<file path="src/rtl/sid_bus_write_rx.sv">
// sid_bus_write_rx: receives one host register write per strobe pulse.
// The strobe is synchronized and must stay high for MIN_HIGH cycles to be
// accepted. The write is decoded, and then a single registered pulse goes
// to the voice or filter register bank.
module sid_bus_write_rx #(
  parameter int SYNC_STAGES = 2,
  parameter int MIN_HIGH    = 2
) (
  input  logic       clk,
  input  logic       rst_n,
  input  logic [7:0] ui_in,
  input  logic [7:0] uio_in,
  output logic       wr_en,
  output logic [1:0] wr_voice,
  output logic [2:0] wr_addr,
  output logic [7:0] wr_data,
  output logic [2:0] voice_we,
  output logic       filt_we,
  output logic       busy,
  output logic [7:0] glitch_cnt,
  output logic [7:0] reject_cnt
);

  localparam int CNT_W = (MIN_HIGH < 2) ? 1 : $clog2(MIN_HIGH + 1);

  typedef enum logic [1:0] {
    IDLE     = 2'd0,
    QUAL     = 2'd1,
    COMMIT   = 2'd2,
    WAIT_LOW = 2'd3
  } state_e;

  state_e                 state_q, state_d;
  logic [SYNC_STAGES-1:0] sync_q, sync_d;
  logic [CNT_W-1:0]       cnt_q, cnt_d;
  logic [14:0]            cap_q, cap_d;      // {rsvd, voice, addr, data}
  logic                   wr_en_q, wr_en_d;
  logic [1:0]             wr_voice_q, wr_voice_d;
  logic [2:0]             wr_addr_q, wr_addr_d;
  logic [7:0]             wr_data_q, wr_data_d;
  logic [2:0]             voice_we_q, voice_we_d;
  logic                   filt_we_q, filt_we_d;
  logic                   busy_q, busy_d;
  logic [7:0]             glitch_q, glitch_d;
  logic [7:0]             reject_q, reject_d;

  logic       s;
  logic [1:0] cap_rsvd;
  logic [1:0] cap_voice;
  logic [2:0] cap_addr;
  logic [7:0] cap_data;

  assign s         = sync_q[SYNC_STAGES-1];
  assign cap_rsvd  = cap_q[14:13];
  assign cap_voice = cap_q[12:11];
  assign cap_addr  = cap_q[10:8];
  assign cap_data  = cap_q[7:0];

  function automatic logic [7:0] sat_inc(input logic [7:0] v);
    return (v == 8'hFF) ? v : v + 8'd1;
  endfunction

  // Shift the raw strobe into the synchronizer chain.
  always_comb begin
    sync_d = {sync_q[SYNC_STAGES-2:0], ui_in[7]};
  end

  // Next-state logic for strobe qualification, write decode and output registers.
  always_comb begin
    // NOTE: every signal gets a default before the case statement. This means no path leaves a signal unassigned and infers a latch.
    state_d    = state_q;
    cnt_d      = cnt_q;
    cap_d      = cap_q;
    wr_en_d    = 1'b0;
    voice_we_d = 3'b000;
    filt_we_d  = 1'b0;
    wr_voice_d = wr_voice_q;
    wr_addr_d  = wr_addr_q;
    wr_data_d  = wr_data_q;
    glitch_d   = glitch_q;
    reject_d   = reject_q;

    unique case (state_q)
      IDLE: begin
        if (s) begin
          // The initiator holds the bus stable while the strobe is high, so
          // the raw pins are captured here without synchronization.
          cap_d   = {ui_in[6:0], uio_in};
          cnt_d   = CNT_W'(1);
          state_d = (MIN_HIGH == 1) ? COMMIT : QUAL;
        end
      end
      QUAL: begin
        if (!s) begin
          state_d  = IDLE;
          glitch_d = sat_inc(glitch_q);
        end else if (cnt_q == CNT_W'(MIN_HIGH - 1)) begin
          state_d = COMMIT;
        end else begin
          cnt_d = cnt_q + CNT_W'(1);
        end
      end
      COMMIT: begin
        state_d = WAIT_LOW;
        if (cap_rsvd != 2'd0 || (cap_voice == 2'd3 && cap_addr > 3'd3)) begin
          reject_d = sat_inc(reject_q);
        end else begin
          wr_en_d    = 1'b1;
          wr_voice_d = cap_voice;
          wr_addr_d  = cap_addr;
          wr_data_d  = cap_data;
          filt_we_d  = (cap_voice == 2'd3);
          voice_we_d = (cap_voice == 2'd3) ? 3'b000 : 3'(3'b001 << cap_voice);
        end
      end
      WAIT_LOW: begin
        // A strobe held high yields only one write. Wait here until it drops.
        if (!s) state_d = IDLE;
      end
      default: state_d = IDLE;
    endcase

    busy_d = (state_d != IDLE);
  end

  // State and output registers. Reset clears everything asynchronously.
  always_ff @(posedge clk or negedge rst_n) begin
    if (!rst_n) begin
      state_q    <= IDLE;
      sync_q     <= '0;
      cnt_q      <= '0;
      cap_q      <= '0;
      wr_en_q    <= 1'b0;
      wr_voice_q <= 2'd0;
      wr_addr_q  <= 3'd0;
      wr_data_q  <= 8'd0;
      voice_we_q <= 3'd0;
      filt_we_q  <= 1'b0;
      busy_q     <= 1'b0;
      glitch_q   <= 8'd0;
      reject_q   <= 8'd0;
    end else begin
      // NOTE: non-blocking assignments make all flops update together from the values before the edge, so the order of statements here does not matter.
      state_q    <= state_d;
      sync_q     <= sync_d;
      cnt_q      <= cnt_d;
      cap_q      <= cap_d;
      wr_en_q    <= wr_en_d;
      wr_voice_q <= wr_voice_d;
      wr_addr_q  <= wr_addr_d;
      wr_data_q  <= wr_data_d;
      voice_we_q <= voice_we_d;
      filt_we_q  <= filt_we_d;
      busy_q     <= busy_d;
      glitch_q   <= glitch_d;
      reject_q   <= reject_d;
    end
  end

  assign wr_en      = wr_en_q;
  assign wr_voice   = wr_voice_q;
  assign wr_addr    = wr_addr_q;
  assign wr_data    = wr_data_q;
  assign voice_we   = voice_we_q;
  assign filt_we    = filt_we_q;
  assign busy       = busy_q;
  assign glitch_cnt = glitch_q;
  assign reject_cnt = reject_q;

endmodule

</file>
<file path="config.mk">
export PLATFORM = asap7
export DESIGN_NAME = sid_bus_write_rx
export DESIGN_NICKNAME = d
export VERILOG_FILES = /design/src/rtl/sid_bus_write_rx.sv
export SDC_FILE = /design/constraint.sdc
export NUM_CORES = 1
export LEC_CHECK = 0
export BUFFER_PORTS_ARGS = -buffer_cell BUFx2_ASAP7_75t_R
export CORE_MARGIN = 1
export CORE_UTILIZATION = 47
export CORNER = TC
export DETAILED_ROUTE_END_ITERATION = 6
export GPL_TIMING_DRIVEN = 1
export PLACE_DENSITY = 0.73
export SLEW_MARGIN = 20
export SYNTH_ARGS = -nofsm -noshare
export SYNTH_HDL_FRONTEND = slang
export SYNTH_SLANG_ARGS = --single-unit
export TNS_END_PERCENT = 5
</file>
<file path="constraint.sdc">
# times in ps, capacitances in fF
create_clock -name clk -period 230 [get_ports clk]
set_input_delay 23 -clock clk [delete_from_list [all_inputs] [get_ports clk]]
set_output_delay 23 -clock clk [all_outputs]
set_load 1 [all_outputs]
</file>
<file path="asap7_excerpts/config.mk">
# From asap7/config.mk (excerpt)
# The design's config.mk overrides what is set with ?=.
export DONT_USE_CELLS          = *x1p*_ASAP7* *xp*_ASAP7*
export DONT_USE_CELLS          += SDF* ICG*
export IO_PLACER_H             ?= M4
export IO_PLACER_V             ?= M5
export MIN_ROUTING_LAYER       ?= M2
export MIN_CLK_ROUTING_LAYER   ?= M4
export MAX_ROUTING_LAYER       ?= M7
</file>
<file path="asap7_excerpts/tech.lef">
# From asap7/lef/asap7_tech_1x_201209.lef (excerpt)
LAYER M2
  TYPE ROUTING ;
  DIRECTION HORIZONTAL ;
  WIDTH 0.018 ;
  PITCH 0.045 0.036 ;
END M2
LAYER M3
  TYPE ROUTING ;
  DIRECTION VERTICAL ;
  PITCH 0.036 ;
  WIDTH 0.018 ;
END M3
LAYER M4
  TYPE ROUTING ;
  DIRECTION HORIZONTAL ;
  PITCH 0.048 ;
  WIDTH 0.024 ;
END M4
LAYER M5
  TYPE ROUTING ;
  DIRECTION VERTICAL ;
  PITCH 0.048 ;
  WIDTH 0.024 ;
END M5
LAYER M6
  TYPE ROUTING ;
  DIRECTION HORIZONTAL ;
  PITCH 0.064 ;
  WIDTH 0.032 ;
END M6
LAYER M7
  TYPE ROUTING ;
  DIRECTION VERTICAL ;
  PITCH 0.064 ;
  WIDTH 0.032 ;
  TYPE ROUTING ;
  DIRECTION VERTICAL ;
END M7
# From asap7/lef/asap7sc7p5t_28_R_1x_220121a.lef (excerpt)
SITE asap7sc7p5t
  CLASS CORE ;
  SIZE 0.054 BY 0.270 ;
END asap7sc7p5t
</file>
<file path="asap7_excerpts/setRC.tcl">
# From asap7/setRC.tcl (excerpt)
# Resistance in kohm and capacitance in fF, per um of wire. Final timing uses extracted values instead.
set_layer_rc -layer M2 -resistance 4.62311E-02 -capacitance 1.84542E-01
set_layer_rc -layer M3 -resistance 3.63251E-02 -capacitance 1.53955E-01
set_layer_rc -layer M4 -resistance 2.03083E-02 -capacitance 1.89434E-01
set_layer_rc -layer M5 -resistance 1.93005E-02 -capacitance 1.71593E-01
set_layer_rc -layer M6 -resistance 1.18619E-02 -capacitance 1.76146E-01
set_layer_rc -layer M7 -resistance 1.25311E-02 -capacitance 1.47030E-01
set_wire_rc -signal -resistance 3.23151E-02 -capacitance 1.73323E-01
set_wire_rc -clock -resistance 5.13971E-02 -capacitance 1.44549E-01
</file>
<file path="asap7_excerpts/cells.lib">
/* Parts of the Liberty data used for synthesis and timing (excerpt, values as in the source).
   Cells: for some kinds of gate, the type with the most total area after synthesis of run 1. It
   also covers part of the worst setup path after layout of run 1. Some of that path's arcs have
   their delay table, with only the index points near the path's slews and loads. Where several
   tables fit an arc's edges, the slowest sets its delay; tables that set no delay on this path are
   left out. All files have the units and conditions of the first. Other cells, attributes and
   tables are omitted. */
/* asap7/lib/NLDM/asap7sc7p5t_AO_RVT_TT_nldm_211120.lib.gz */
library (asap7sc7p5t_AO_RVT_TT_nldm_211120) {
  delay_model : table_lookup;
  capacitive_load_unit (1,ff);
  leakage_power_unit : "1pW";
  time_unit : "1ps";
  voltage_unit : "1V";
  nom_temperature : 25;
  nom_voltage : 0.7;
  operating_conditions (PVT_0P7V_25C) {
    process : 1;
    temperature : 25;
    voltage : 0.7;
  }
  lu_table_template (delay_template_7x7_x1) {
    variable_1 : input_net_transition;
    variable_2 : total_output_net_capacitance;
  }
  cell (AO21x1_ASAP7_75t_R) {
    area : 0.08748;
    leakage_power () {
      value : 121.333;
    }
    pin (Y) {
      direction : output;
      function : "(A1 * A2) + (B)";
    }
    pin (A1) {
      direction : input;
      capacitance : 0.556025;
    }
    pin (A2) {
      direction : input;
      capacitance : 0.57002;
    }
    pin (B) {
      direction : input;
      capacitance : 0.570737;
    }
  }
  cell (AOI22x1_ASAP7_75t_R) {
    area : 0.1458;
    pin (Y) {
      direction : output;
      function : "(!A1 * !B1) + (!A1 * !B2) + (!A2 * !B1) + (!A2 * !B2)";
      timing () {
        related_pin : "A2";
        timing_sense : negative_unate;
        timing_type : combinational;
        when : "(A1 * !B1 * B2)";
        cell_rise (delay_template_7x7_x1) {
          index_1 ("10, 20, 40");
          index_2 ("0.72, 1.44, 2.88");
          values ( \
            "12.8441, 15.8025, 21.5058", \
            "15.9519, 18.8984, 24.661", \
            "20.5719, 24.5059, 31.2411" \
          );
        }
      }
    }
    pin (A1) {
      direction : input;
      capacitance : 1.07125;
    }
    pin (A2) {
      direction : input;
      capacitance : 1.20547;
    }
    pin (B1) {
      direction : input;
      capacitance : 0.977455;
    }
    pin (B2) {
      direction : input;
      capacitance : 1.12135;
    }
  }
}
/* asap7/lib/NLDM/asap7sc7p5t_INVBUF_RVT_TT_nldm_220122.lib.gz */
library (asap7sc7p5t_INVBUF_RVT_TT_nldm_211120) {
  cell (INVx1_ASAP7_75t_R) {
    area : 0.04374;
    leakage_power () {
      value : 51.1588;
    }
    pin (Y) {
      direction : output;
      function : "!A";
    }
    pin (A) {
      direction : input;
      capacitance : 0.619928;
    }
  }
}
/* asap7/lib/NLDM/asap7sc7p5t_OA_RVT_TT_nldm_211120.lib.gz */
library (asap7sc7p5t_OA_RVT_TT_nldm_211120) {
  cell (OA21x2_ASAP7_75t_R) {
    area : 0.10206;
    leakage_power () {
      value : 177.822;
    }
    pin (Y) {
      direction : output;
      function : "(A1 * B) + (A2 * B)";
    }
    pin (A1) {
      direction : input;
      capacitance : 0.554684;
    }
    pin (A2) {
      direction : input;
      capacitance : 0.584891;
    }
    pin (B) {
      direction : input;
      capacitance : 0.572654;
    }
  }
}
/* asap7/lib/NLDM/asap7sc7p5t_SEQ_RVT_TT_nldm_220123.lib */
library (asap7sc7p5t_SEQ_RVT_TT_nldm_220123) {
  lu_table_template (delay_template_7x7) {
    variable_1 : input_net_transition;
    variable_2 : total_output_net_capacitance;
  }
  cell (DFFASRHQNx1_ASAP7_75t_R) {
    area : 0.37908;
    leakage_power () {
      value : 288.555;
    }
    pin (QN) {
      direction : output;
      function : "IQN";
      timing () {
        related_pin : "CLK";
        timing_sense : non_unate;
        timing_type : rising_edge;
        cell_fall (delay_template_7x7) {
          index_1 ("20, 40, 80");
          index_2 ("0.72, 1.44, 2.88");
          values ( \
            "57.3852, 63.2169, 72.3062", \
            "63.0432, 68.8819, 77.9739", \
            "71.2421, 77.1001, 86.1947" \
          );
        }
      }
    }
    pin (CLK) {
      direction : input;
      capacitance : 0.462899;
    }
    pin (D) {
      direction : input;
      capacitance : 0.561679;
    }
    pin (RESETN) {
      direction : input;
      capacitance : 0.73979;
    }
    pin (SETN) {
      direction : input;
      capacitance : 1.07945;
    }
    ff (IQN,IQNN) {
      clear : "!SETN";
      clocked_on : "CLK";
      next_state : "!D";
      preset : "!RESETN";
    }
  }
}
/* asap7/lib/NLDM/asap7sc7p5t_SIMPLE_RVT_TT_nldm_211120.lib.gz */
library (asap7sc7p5t_SIMPLE_RVT_TT_nldm_211120) {
  lu_table_template (delay_template_7x7_x1) {
    variable_1 : input_net_transition;
    variable_2 : total_output_net_capacitance;
  }
  cell (AND2x2_ASAP7_75t_R) {
    area : 0.08748;
    pin (Y) {
      direction : output;
      function : "(A * B)";
      timing () {
        related_pin : "B";
        timing_sense : positive_unate;
        timing_type : combinational;
        cell_fall (delay_template_7x7_x1) {
          index_1 ("20, 40, 80");
          index_2 ("2.88, 5.76");
          values ( \
            "27.4639, 32.7735", \
            "34.0313, 39.3245", \
            "43.3393, 48.9381" \
          );
        }
      }
    }
    pin (A) {
      direction : input;
      capacitance : 0.483326;
    }
    pin (B) {
      direction : input;
      capacitance : 0.526322;
    }
  }
  cell (NOR2x1_ASAP7_75t_R) {
    area : 0.08748;
    leakage_power () {
      value : 82.0628;
    }
    pin (Y) {
      direction : output;
      function : "(!A * !B)";
    }
    pin (A) {
      direction : input;
      capacitance : 1.00136;
    }
    pin (B) {
      direction : input;
      capacitance : 1.01718;
    }
  }
  cell (OR4x1_ASAP7_75t_R) {
    area : 0.10206;
    pin (Y) {
      direction : output;
      function : "(A) + (B) + (C) + (D)";
      timing () {
        related_pin : "A";
        timing_sense : positive_unate;
        timing_type : combinational;
        cell_fall (delay_template_7x7_x1) {
          index_1 ("20, 40");
          index_2 ("2.88, 5.76, 11.52");
          values ( \
            "45.5377, 56.5837, 76.3293", \
            "51.1899, 62.2446, 81.9758" \
          );
        }
      }
    }
    pin (A) {
      direction : input;
      capacitance : 0.596175;
    }
    pin (B) {
      direction : input;
      capacitance : 0.551855;
    }
    pin (C) {
      direction : input;
      capacitance : 0.547777;
    }
    pin (D) {
      direction : input;
      capacitance : 0.567232;
    }
  }
  cell (OR5x1_ASAP7_75t_R) {
    area : 0.11664;
    pin (Y) {
      direction : output;
      function : "(A) + (B) + (C) + (D) + (E)";
      timing () {
        related_pin : "D";
        timing_sense : positive_unate;
        timing_type : combinational;
        cell_fall (delay_template_7x7_x1) {
          index_1 ("10, 20, 40, 80");
          index_2 ("0.72, 1.44, 2.88");
          values ( \
            "45.8259, 50.3696, 57.6235", \
            "47.8468, 52.3726, 59.6515", \
            "51.3961, 55.9351, 63.1926", \
            "56.8545, 61.5112, 68.937" \
          );
        }
      }
    }
    pin (A) {
      direction : input;
      capacitance : 0.516661;
    }
    pin (B) {
      direction : input;
      capacitance : 0.469667;
    }
    pin (C) {
      direction : input;
      capacitance : 0.468006;
    }
    pin (D) {
      direction : input;
      capacitance : 0.468636;
    }
    pin (E) {
      direction : input;
      capacitance : 0.505944;
    }
  }
}
</file>
# After elaboration in Yosys (flattened, before gate mapping)
# Cells that the tools add are included.
# W data, S select, Z words.
# op_classes
mux	16
magnitude_cmp	1
n_reduce_logical	11
addsub	3
eq_ne	10
bitwise_logic	4
shifts	1
# op_table
operator	n
$add A8 B1 Y8 const B	2
$eq A8 B8 Y1 const B	2
$mux W2	7
$mux W3	3
$pmux W2 S4	1
$eq A2 B2 Y1 const B	3
$ne A2 B2 Y1 const B	3
$reduce_and A3 Y1	2
$reduce_bool A2 Y1	3
$eq A2 B1 Y1 const B	2
$mux W1	4
$not A1 Y1	4
$pmux W2 S2	1
$reduce_and A2 Y1	2
$reduce_and A4 Y1	1
$gt A3 B2 Y1 const B	1
$shl A1 B2 Y3 const A	1
$add A2 B1 Y2 const B	1
$logic_not A2 Y1	1
$logic_and A1 B1 Y1	1
$logic_or A1 B1 Y1	1
# word_totals
input_bits	18
output_inout_bits	35
regBits	56

# Logic depth before layout (Yosys ltp)
# Gate-level depths: netlist of run 1.
# logic_depth
depth_word	5
ltp_mapped	7
mapped_depth_nobuf	6

# Worst setup path after synthesis of run 1
# Ideal clock, no wire load.
# synth_path
path_kind	register to register
startpoint	reg reject_q[1] (netlist: reject_cnt[1])
endpoint	reg reject_q[4] (netlist: reject_cnt[4])
arrival_ps	219.6
setup_time_ps	28.4
stages_incl_launch_ff	5
t_required_ps	201.6
slack_ps	-18.0
cell_sequence	DFFASRHQNx1 OR5x1 OR4x1 AND2x2 AOI22x1
# synth_via
elab_chain_cells	3
# synth_lines
item	line_no	rtl
start: declaration	45	logic [7:0] reject_q, reject_d;
start signal: assignment	156	reject_q <= reject_d;
branches (longest 3 deep; another with $add A8 B1 Y8)	n/a	
# Several ways; the timed one is not identified.
# A chain may end at the register's enable or synchronous reset.

# Worst setup path after layout of run 1
# layout_path
startpoint	reg reject_q[3] (netlist: reject_cnt[3])
endpoint	reg reject_q[4] (netlist: reject_cnt[4])
# Same word-level chain as after synthesis.

# Use of the excerpt's cells after synthesis of run 1
# synth_cells_by_type
cell	n	total_area_um2
DFFASRHQNx1	56	21.228
NOR2x1	23	2.012
INVx1	42	1.837
OA21x2	17	1.735
AO21x1	17	1.487
OR4x1	6	0.612
AND2x2	6	0.525
OR5x1	3	0.350
AOI22x1	1	0.146
types not in the excerpt (22)	60	6.532
all cells	231	36.465

# Cell delays on the worst setup path of the routed design of run 1
# Extracted parasitics: loads include the wires, and delays are computed at the effective capacitance, not at the whole load.
# layout_launch
path_kind	register to register
launch_clk_at_ps	58.3
# layout_path_arcs
cell	arc	edge_in_out	input_wire_delay_ps	input_slew_ps	load_fF	arc_delay_ps
DFFASRHQNx1	CLK->QN	rise->fall	0.0	48.4	1.60	71.6
OR5x1	D->Y	fall->fall	0.1	29.0	1.46	54.1
OR4x1	A->Y	fall->fall	0.1	21.8	3.30	47.6
AND2x2	B->Y	fall->fall	0.2	32.5	2.94	31.5
AOI22x1	A2->Y	fall->rise	0.3	16.6	0.70	14.8
# layout_path_end
arrival_ps	278.5
t_required_ps	274.5
slack_ps	-4.0

==> out/qor.yml, run 1 <==
pwr:
  irDropWorstVdd_v: 0.00553
  p_leak_nw: 33.1
  powerDensity_nw_per_um2: 23600
run:
  drv_cap: 0
timing:
  skew_ps: 6.76
  max_freq_ghz: 4.27
  hold_violations: 0
  relSlewSlack: 0.778
  period_minus_slack_ps: 234
  drv_slew: 0
  final-setup-viol-count: 6
  rsz0062_at_grt: "yes"
  worstMarginPinSlew_ps: 71.1
  fin_ws_ps: -4.04
  fin_setup_tns_ps: -15.6
  period_share: 1.02
worst_setup_path:
  cp_data_required_time_ps: 275
  critical_path.max_fanout: 5
  cp-start-kind: "flip-flop"
  r2r_start: "reject_cnt[3]"
  r2r_slack_ps: -4
  end_kind: "flip-flop"
  worst_r2r_endpoint: "reject_cnt[4]"
  arrival_ps: 279
  crit_path_start: "reject_cnt[3]"
  reg2reg_depth: 4
  worst-setup-path-type: "flip-flop to flip-flop"
worst_hold_path:
  whs_path_depth: 4
  min_path_type: "primary input to flip-flop"
  hold_start: "ui_in[7]"
  whs_endpoint: "sync_q[0]"
clock_tree:
  numCtsBuffers: 5
  tritoncts: "done"
  clock-root-buffer: "BUFx2"
  htree_levels: 2
  clock_path_buffers: 2
  insertion_delay_ps: 60
  clk_pin_slew_ps: 48
  cts_sinks: 56
routing:
  vias: 2528
  m3RoutedLength_um: 316
  routed_wl_um: 621
  drc_errors: 0
  viasPerCell: 5.45
  m4WireLength_um: 49
  wl_per_cell_um: 1.34
  wl_m2_um: 216
  postRouteAntennaNets: 0
  firstDrtPassIters: 4
  drt_iter0_markers: 51
yosys:
  ys_seq_area_frac: 0.582
  synth_area_um2: 36.5
  yosys_warnings: 1
  synth_top_area_frac: 0.582
  synth_comb_area_leader: "simple AND/OR/NAND/NOR gates"
  synth-seq-cells: 56
  netlist_instances: 231
  synthXorXnorAreaFrac: 0.0428
  synth_compound_area_frac: 0.121
  synth_fa_ha_area_frac: 0
  ys_types: 31
  avgSynthCellArea_um2: 0.158
  synth_area_leaders: "DFFASRHQNx1 (58%), NOR2x1 (5.5%), INVx1 (5.0%)"
  yosysTopAreaCell: "DFFASRHQNx1"
  synth_simple_gate_area_frac: 0.177
grt:
  grt_pass1_vias: 2469
  grt.overflow.total: 0
  grt_pass1_wl_um: 1040
  grt_usage: 0.0693
  grt_max_degree: 30
layout:
  area_growth_pct: 35.6
  drive_above_1_share: 0.388
  diodes: 0
  fin_area_um2: 49.5
  layout.nets: 417
placed_design:
  place_area_um2: 46.1
  gp_congestion: 0.575
  dp_hpwl_um: 450
  port_buffers: 52
floorplanning:
  fp.dieH_um: 10.8
  core_area_um2: 75.6
  ioPinCount: 53
  die_x_um: 10.8
  start_util: 0.482
  dieArea_um2: 117
  rows: 32
run_status:
  status: "complete, but fails checks"
  violations: "setup timing"
[kinds of logic after synthesis]
kind of cell    Yosys count
simple gates             70
buf+inv                  52
flops                    56
xor+xnor                  9
other cells               1
compound gates           43
[synth_stat cells]
master and instances:
BUFx3 3, INVx4 1, AND2x2 6, AND3x1 6
BUFx2 2, NAND2x2 1, AO21x1 17, AND4x1 2
OR4x1 6, INVx2 1, XNOR2x1 8, AOI211x1 2
TIEHIx1 1, AOI21x1 3, NAND2x1 13, OR3x1 6
INVx1 42, OR5x1 3, OAI21x1 1, AOI22x1 1
INVx3 1, XNOR2x2 1, DFFASRHQNx1 56, NOR2x2 1
OR2x2 2, AO32x1 1, OA211x2 1, NOR2x1 23
OA21x2 17, BUFx6f 2, AND3x2 1
[worst max-delay path, cell delays in order, from the launching register on]
cell and delay (ps):
DFFASRHQNx1 72, OR5x1 54, OR4x1 48, AND2x2 32
AOI22x1 15
[final cells by class]
class	instances	area, um2
fill	403	26.1
sequential	56	21.2
multi-input combinational	122	12.5
timing repair buffer	112	8.60
tie	56	2.45
inverter	45	2.10
tap	64	1.87
clock buffer	7	0.510
clock inverter	1	0.102
timing repair inverter	1	0.0875
[per-layer routing]
layer | GRT usage | share of wire
M2 | 0.146 | 0.35
M3 | 0.143 | 0.51
M4 | 0.0210 | 0.079
M5 | 0.0307 | 0.063
M6 | 0 | 0
M7 | 0 | 0
[through the flow]
stage          total power [mW]  setup WS (ps)  hold slack, ps  instances   util
2_1_floorplan             0.866          -15.7            1.84        286      -
3_3_place_gp               1.03          -2.06            28.6        420  0.610
3_5_place_dp               1.04          -4.92            28.6        420  0.610
4_1_cts                    1.16          -3.45            5.35        462  0.651
5_1_grt                    1.22          -10.4            3.82        464  0.654
6_report                   1.17          -4.04            5.59        464  0.654
[flip-flops by register name (all words and copies together) (netlist names), 2 cells and up]
signal / count
sync_q: 2
wr_voice: 2
cap_q: 15
cnt_q: 2
reject_cnt: 8
state_q: 2
wr_addr: 3
glitch_cnt: 8
wr_data: 8
voice_we: 3
[where the power goes]
| part | internal (mW) | switching (mW) | leakage, nW |
|---|---|---|---|
| clock network | 0.0338 | 0.0886 | 0.605 |
| logic | 0.295 | 0.273 | 23.0 |
| registers | 0.417 | 0.0612 | 9.49 |
| total | 0.746 | 0.423 | 33.1 |
[worst max-delay path by stage]
stage                     cells past startpoint  slack, ps             to
after floorplan                               7        -16    wr_voice[1]
after global placement                        4         -2  glitch_cnt[4]
after detailed placement                      4         -5  glitch_cnt[4]
after CTS                                     4         -3  glitch_cnt[4]
after global routing                          3        -10  glitch_cnt[4]
final                                         4         -4  reject_cnt[4]
[cells in the final DEF (no fill, tap or decap)]
cell,instances
AND3x1,6
OAI21x1,1
AND3x2,1
TIEHIx1,56
AOI211x1,2
AND2x2,5
OA21x2,17
NOR2x1,23
OA211x2,1
XNOR2x1,8
AOI22x1,1
NOR2x2,1
INVx4,2
INVx1,42
AND4x1,2
XNOR2x2,1
AO21x1,17
AND2x4,1
BUFx2,93
OR2x2,2
INVx5,1
INVx6,1
OR5x1,2
AOI21x1,3
OR4x1,6
OR5x2,1
AO32x1,1
NAND2x1,13
BUFx6f,1
DFFASRHQNx1,56
NAND2x2,1
BUFx3,25
OR3x1,6
INVx2,1
[repair_timing]
| item | in CTS | in global routing |
|---|---|---|
| endpoints found under the hold margin | 30 | 0 |
| resized for setup | 3 | 1 |
| hold buffers | 34 | 0 |
| setup endpoints to repair | 20 | 25 |
| pin swaps | 0 | 6 |
| setup buffers | 0 | 1 |
| cloned | 0 | 1 |
No activity file was read; power rests on OpenSTA's default activity.
==> inputs of run 2 (changes only) <==
CORE_UTILIZATION = 50   (was 47)
PLACE_DENSITY = 0.77   (was 0.73)
clock period = 200 ps   (was 230 ps; I/O delays follow)
==> run 2 against run 1 <==
The flow still finishes with violations (setup timing). Setup slack lost 33 ps. Sequential share of layout area shrank 1.9 points. Total power grew 23%. Worst hold slack lost 4.9 ps. Sequential power grew 15%. Sequential cell count is the same. Fmax shrank 1.1%. Via count grew 5.1%. Die area shrank 4.9%. Clock power grew 15%. Global-route usage grew 0.67 points. Combinational power grew 32%. Largest cell class unchanged. Largest power group unchanged.
==> out/qor.yml, run 2 (synthesis results as in run 1) <==
timing:
  drv_slew: 0  # unchanged
  fin_ws_ps: -36.6  # -32.6 ps
  period_minus_slack_ps: 237  # +2.58 ps
  skew_ps: 7.00  # +0.240 ps
  worstMarginPinSlew_ps: 107  # +35.9 ps
  hold_violations: 0  # unchanged
  rsz0062_at_grt: "yes"
  period_share: 1.18  # +0.166
  relSlewSlack: 0.666  # -0.112
  whs_ps: 0.710  # -4.88 ps
  max_freq_ghz: 4.23  # -1.1%
  fin_setup_tns_ps: -1340  # -1325 ps
  final-setup-viol-count: 58  # +52
floorplanning:
  fp.dieH_um: 10.5  # -2.5%
  ioPinCount: 53  # unchanged
  rows: 31  # -3.1%
  dieArea_um2: 111  # -4.9%
  core_area_um2: 71.0  # -6.1%
  die_x_um: 10.5  # -2.5%
  start_util: 0.514  # +0.0314
worst_setup_path:
  end_kind: "flip-flop"
  worst-setup-path-type: "flip-flop to flip-flop"
  critical_path.max_fanout: 7  # +2
  slowest_delay_ps: 72  # about the same
  path_cells: "OR3x1 -> AND2x2 -> NAND2x2 -> INVx6 -> NAND2x1 -> OA21x2"
  slowest_stage: "DFFASRHQNx1"
  cp_data_required_time_ps: 244  # -31 ps
  worst-path-buf-inv: 1  # +1
  arrival_ps: 281  # +2 ps
  cp-start-kind: "flip-flop"
  crit_family: "simple AND/OR/NAND/NOR gates"
pwr:
  switchingPower_uw: 520  # +23%
  powerDensity_nw_per_um2: 27900  # +18%
  irDropWorstVdd_v: 0.00700  # +26%
  pwr-share-clk: 0.097  # -0.008
  combPwrFrac: 0.522  # +0.036
  p_sw_frac: 0.361  # -0.00111
  p_int_uw: 922  # +24%
  power_frac_seq: 0.381  # -0.029
  p_leak_nw: 38.4  # +16%
routing:
  drc_errors: 0  # unchanged
  postRouteAntennaNets: 0  # unchanged
  vias: 2656  # +5.1%
  firstDrtPassIters: 4  # unchanged
  drt_iter0_markers: 75  # +47%
  routed_wl_um: 661  # +6.4%
  wl_per_cell_um: 1.39  # +4.0%
  viasPerCell: 5.59  # +2.6%
placed_design:
  place_area_um2: 47.1  # +2.2%
  port_buffers: 52  # unchanged
  place_inst: 429  # +2.1%
  gp_congestion: 0.549  # -4.4%
  dp_hpwl_um: 445  # -1.1%
layout:
  post-route-util: 0.729  # +0.0751
  largest_reg_flops: 15  # unchanged
  fin_area_um2: 51.8  # +4.7%
  diodes: 0  # unchanged
  final_cell_mix: "BUFx2 (78), DFFASRHQNx1 (56), TIEHIx1 (56), BUFx3 (44), INVx1 (28)"
  final_common_cell: "BUFx2"
  nFillCells: 365  # -9.4%
  layout.nets: 430  # +3.1%
  area_growth_pct: 41.9
  final_cells: 475  # +2.4%
  drive_above_1_share: 0.443  # +0.0556
  regMostFlops: "cap_q"
clock_tree:
  clock-root-buffer: "BUFx2"
  insertion_delay_ps: 58  # -2 ps
  htree_levels: 2  # unchanged
  clock_path_buffers: 2  # unchanged
  cts_sinks: 56  # unchanged
  tritoncts: "done"
  clk_pin_slew_ps: 50  # +2 ps
  numCtsBuffers: 5  # unchanged
run_status:
  status: "complete, but fails checks"
  violations: "setup timing"
run:
  drv_cap: 0  # unchanged
grt:
  grt_pass1_wl_um: 1120  # +7.5%
  grt_max_degree: 57  # +90%
  grt_usage: 0.0759  # +0.00668
  grt.overflow.total: 0  # unchanged
  grt_pass1_vias: 2615  # +5.9%
worst_hold_path:
  min_path_type: "primary input to async pin"
-- run 2: changes by cell type in the layout (fill, tap and decap cells not counted), moves of 4 or more --
cell    previous run  this run
BUFx2             93        78
INVx3              0         4
INVx1             42        28
INVx2              1        11
BUFx6f             1         8
BUFx3             25        44
-- run 2: worst min-delay path: stages --
cell    delay (ps)
BUFx2           13
BUFx2           15
BUFx2           17
BUFx6f          36
-- run 2: path summary, 6_finish.rpt --
| kind | startpoint | to | slack (ps) | depth (start not counted) |
|---|---|---|---|---|
| min in group clk | ui_in[0] | cap_q[8] | 4 | 3 |
| worst min register to register | sync_q[0] | sync_q[1] | 45 | 1 |
| worst max register to register | cap_q[10] | wr_data[5] | -37 | 6 |
| max in group asynchronous | rst_n | reject_cnt[6] | 156 | 4 |
| worst max-delay path | cap_q[10] | wr_data[5] | -37 | 6 |
| worst min-delay path | rst_n | glitch_cnt[5] | 0.7 | 4 |
-- run 2: power groups by stage --
stage	Sequential (mW)	Combinational [mW]	Clock, mW
floorplan	0.584	0.411	0
global placement	0.559	0.655	0
detailed placement	0.561	0.665	0
CTS	0.549	0.730	0.142
global route	0.557	0.788	0.149
finish	0.549	0.752	0.140
-- run 2: repair_timing --
item	4_1_cts	5_1_grt
setup buffers	3	0
hold buffers	33	0
resized for setup	31	16
hold endpoints to repair	71	0
pin swaps	9	11
setup endpoints to repair	63	64
cloned	2	0
-- run 2: layout make-up --
| cell class | instances | area, um2 | share of cell area |
|---|---|---|---|
| clock inverters | 1 | 0.102 | 0.00197 |
| multi-input cells | 122 | 12.7 | 0.245 |
| repair buffers | 124 | 10.4 | 0.201 |
| flip-flops and latches | 56 | 21.2 | 0.410 |
| well taps | 62 | 1.81 | 0.0349 |
| repair inverters | 2 | 0.233 | 0.00451 |
| clock buffers | 7 | 0.510 | 0.00986 |
| inverters | 45 | 2.36 | 0.0456 |
| tie cells | 56 | 2.45 | 0.0473 |
-- run 2: metal layers --
layer	track usage	wire length, um	vias to the layer above
M1	-	-	1020
M4	0.0179	52	42
M2	0.162	230	1453
M3	0.161	346	141
M7	0	0	-
M6	0	0	0
M5	0.0296	31	0
-- run 2: through the flow --
step | setup WS (ps) | total power [mW]
after detailed placement | -32.1 | 1.23
final | -36.6 | 1.44
after global placement | -27.3 | 1.21
after global routing | -41.0 | 1.49
after floorplan | -45.7 | 0.995
after CTS | -32.6 | 1.42
==> inputs of run 3 (changes only) <==
SKIP_LAST_GASP = 1   (was not set)
==> run 3 against run 2 <==
The flow still finishes with violations (setup timing). Fmax increased by 0.12%. Global-route usage decreased by 0.058 points. Final cell count unchanged. Worst hold slack improved by 1.4 ps. Setup slack improved by 0.29 ps. Highest routed layer unchanged. Combinational power decreased by 5.6%. Critical endpoint is now reject_cnt[7].
==> out/qor.yml, run 3 (synthesis results as in run 1) <==
placed_design:
  dp_hpwl_um: 445  # unchanged
  gp_congestion: 0.549  # unchanged
  place_area_um2: 47.1  # unchanged
  dp_slack_ps: -32.1  # unchanged
  port_buffers: 52  # unchanged
  place_inst: 429  # unchanged
worst_setup_path:
  end_kind: "flip-flop"
  crit_family: "simple AND/OR/NAND/NOR gates"
  arrival_ps: 281  # about the same
  cp_data_required_time_ps: 245  # about the same
  critical_path.max_fanout: 6  # -1
  worst-setup-path-type: "flip-flop to flip-flop"
  slowest_delay_ps: 72  # about the same
  path_cells: "OR3x1 -> AOI211x1 -> BUFx3 -> AND3x1 -> OR2x2"
  slowest_stage: "DFFASRHQNx1"
  cp-start-kind: "flip-flop"
  r2r_start: "cap_q[10]"
  r2r_slack_ps: -36  # about the same
  reg2reg_depth: 5  # -1
  worst_r2r_endpoint: "reject_cnt[7]"
  worst-path-buf-inv: 1  # unchanged
layout:
  nFillCells: 380  # +4.1%
  final_cell_mix: "BUFx2 (92), DFFASRHQNx1 (56), TIEHIx1 (56), INVx1 (41), BUFx3 (35)"
  seq_area_um2: 21.2  # unchanged
  diodes: 0  # unchanged
  final_cells: 475  # unchanged
  regMostFlops: "cap_q"
  fin_area_um2: 50.8  # -1.8%
  area_growth_pct: 39.4
  largest_reg_flops: 15  # unchanged
  drive_above_1_share: 0.409  # -0.0339
  multi_input_area_um2: 12.6  # -0.92%
  post-route-util: 0.716  # -0.0129
  final_common_cell: "BUFx2"
  layout.nets: 430  # unchanged
pwr:
  total_power_mw: 1.40  # -2.9%
  power_frac_seq: 0.392  # +0.011
  powerDensity_nw_per_um2: 27500  # -1.2%
  switchingPower_uw: 503  # -3.2%
  p_leak_nw: 35.9  # -6.3%
  pwr-share-clk: 0.100  # +0.003
  p_int_uw: 896  # -2.8%
  irDropWorstVdd_v: 0.00688  # -1.6%
  p_sw_frac: 0.360  # -0.000922
  combPwrFrac: 0.508  # -0.014
floorplanning:
  start_util: 0.514  # unchanged
  die_x_um: 10.5  # unchanged
  ioPinCount: 53  # unchanged
  rows: 31  # unchanged
  core_area_um2: 71.0  # unchanged
  dieArea_um2: 111  # unchanged
  fp.dieH_um: 10.5  # unchanged
run:
  drv_cap: 0  # unchanged
routing:
  drt_iter0_markers: 56  # -25%
  drc_errors: 0  # unchanged
  vias: 2614  # -1.6%
  postRouteAntennaNets: 0  # unchanged
  firstDrtPassIters: 4  # unchanged
  wl_per_cell_um: 1.35  # -2.9%
  routed_wl_um: 642  # -2.9%
  viasPerCell: 5.50  # -1.6%
worst_hold_path:
  min_path_type: "primary input to async pin"
grt:
  grt_pass1_vias: 2587  # -1.1%
  use_m4: 0.0161  # -0.00183
  grt.overflow.total: 0  # unchanged
  grt_max_degree: 57  # unchanged
  grt_util_m3: 0.158  # -0.00280
  grt_pass1_wl_um: 1110  # -0.54%
  busiest_layer: "M2"
  m2_usage: 0.164  # +0.00240
  grt_usage: 0.0754  # -0.000583
timing:
  relSlewSlack: 0.683  # +0.0177
  fin_setup_tns_ps: -1422  # -82.0 ps
  drv_slew: 0  # unchanged
  fin_ws_ps: -36.3  # +0.287 ps
  hold_violations: 0  # unchanged
  max_freq_ghz: 4.23  # +0.12%
  period_minus_slack_ps: 236  # -0.287 ps
  final-setup-viol-count: 62  # +6.9%
  worstMarginPinSlew_ps: 101  # -5.65 ps
  period_share: 1.18  # -0.00144
  rsz0062_at_grt: "yes"
  whs_ps: 2.07  # +1.36 ps
  skew_ps: 7.36  # +0.360 ps
clock_tree:
  cts_sinks: 56  # unchanged
  clk_pin_slew_ps: 49  # about the same
  tritoncts: "done"
  insertion_delay_ps: 58  # about the same
  numCtsBuffers: 5  # unchanged
  htree_levels: 2  # unchanged
  clock_path_buffers: 2  # unchanged
  clock-root-buffer: "BUFx2"
run_status:
  violations: "setup timing"
  status: "complete, but fails checks"
-- run 3: changes by cell type in the layout (fill, tap and decap cells not counted), moves of 4 or more --
cell    change
BUFx3       -9
INVx2       -9
BUFx2      +14
INVx1      +13
INVx3       -4
BUFx6f      -5
-- run 3: power groups by stage --
stage,registers (mW),clock network (mW),logic [mW]
6_report,0.549,0.140,0.710
3_5_place_dp,0.561,0,0.665
5_1_grt,0.557,0.149,0.748
4_1_cts,0.549,0.142,0.702
2_1_floorplan,0.584,0,0.411
3_3_place_gp,0.559,0,0.655
-- run 3: layout make-up --
cell class,instances,share of cell area
Multi-Input combinational cell,122,0.247
Tap cell,62,0.0356
Timing Repair Buffer,124,0.195
Sequential cell,56,0.418
Timing Repair inverter,2,0.00344
Tie cell,56,0.0482
Clock inverter,1,0.00201
Clock buffer,7,0.0100
Inverter,45,0.0416
-- run 3: how the worst max path moves through the flow --
stage / start / to / slack, ps / cells after the start
3_3_place_gp: reject_cnt[4] / reject_cnt[4] / -27 / 4
4_1_cts: reject_cnt[4] / reject_cnt[4] / -33 / 4
2_1_floorplan: cap_q[12] / wr_voice[1] / -46 / 7
5_1_grt: reject_cnt[4] / reject_cnt[6] / -41 / 4
3_5_place_dp: reject_cnt[4] / reject_cnt[4] / -32 / 4
6_report: cap_q[10] / reject_cnt[7] / -36 / 5
-- run 3: repair_timing --
action,CTS,global route
gates resized for setup,2,4
hold buffers,33,0
endpoints found under the setup margin,63,64
cloned,2,0
endpoints found under the hold margin,71,0
setup buffers,3,0
pin swaps,3,5
-- run 3: metal layers --
layer  wire length (um)  vias up
M3                  333      122
M1                    -     1021
M6                    0        0
M7                    0        -
M4                   44       38
M5                   30        0
M2                  234     1433
-- run 3: tightest hold or removal path, cell delays in order --
cell	delay (ps)
BUFx2	13
BUFx2	15
BUFx2	17
BUFx6f	37
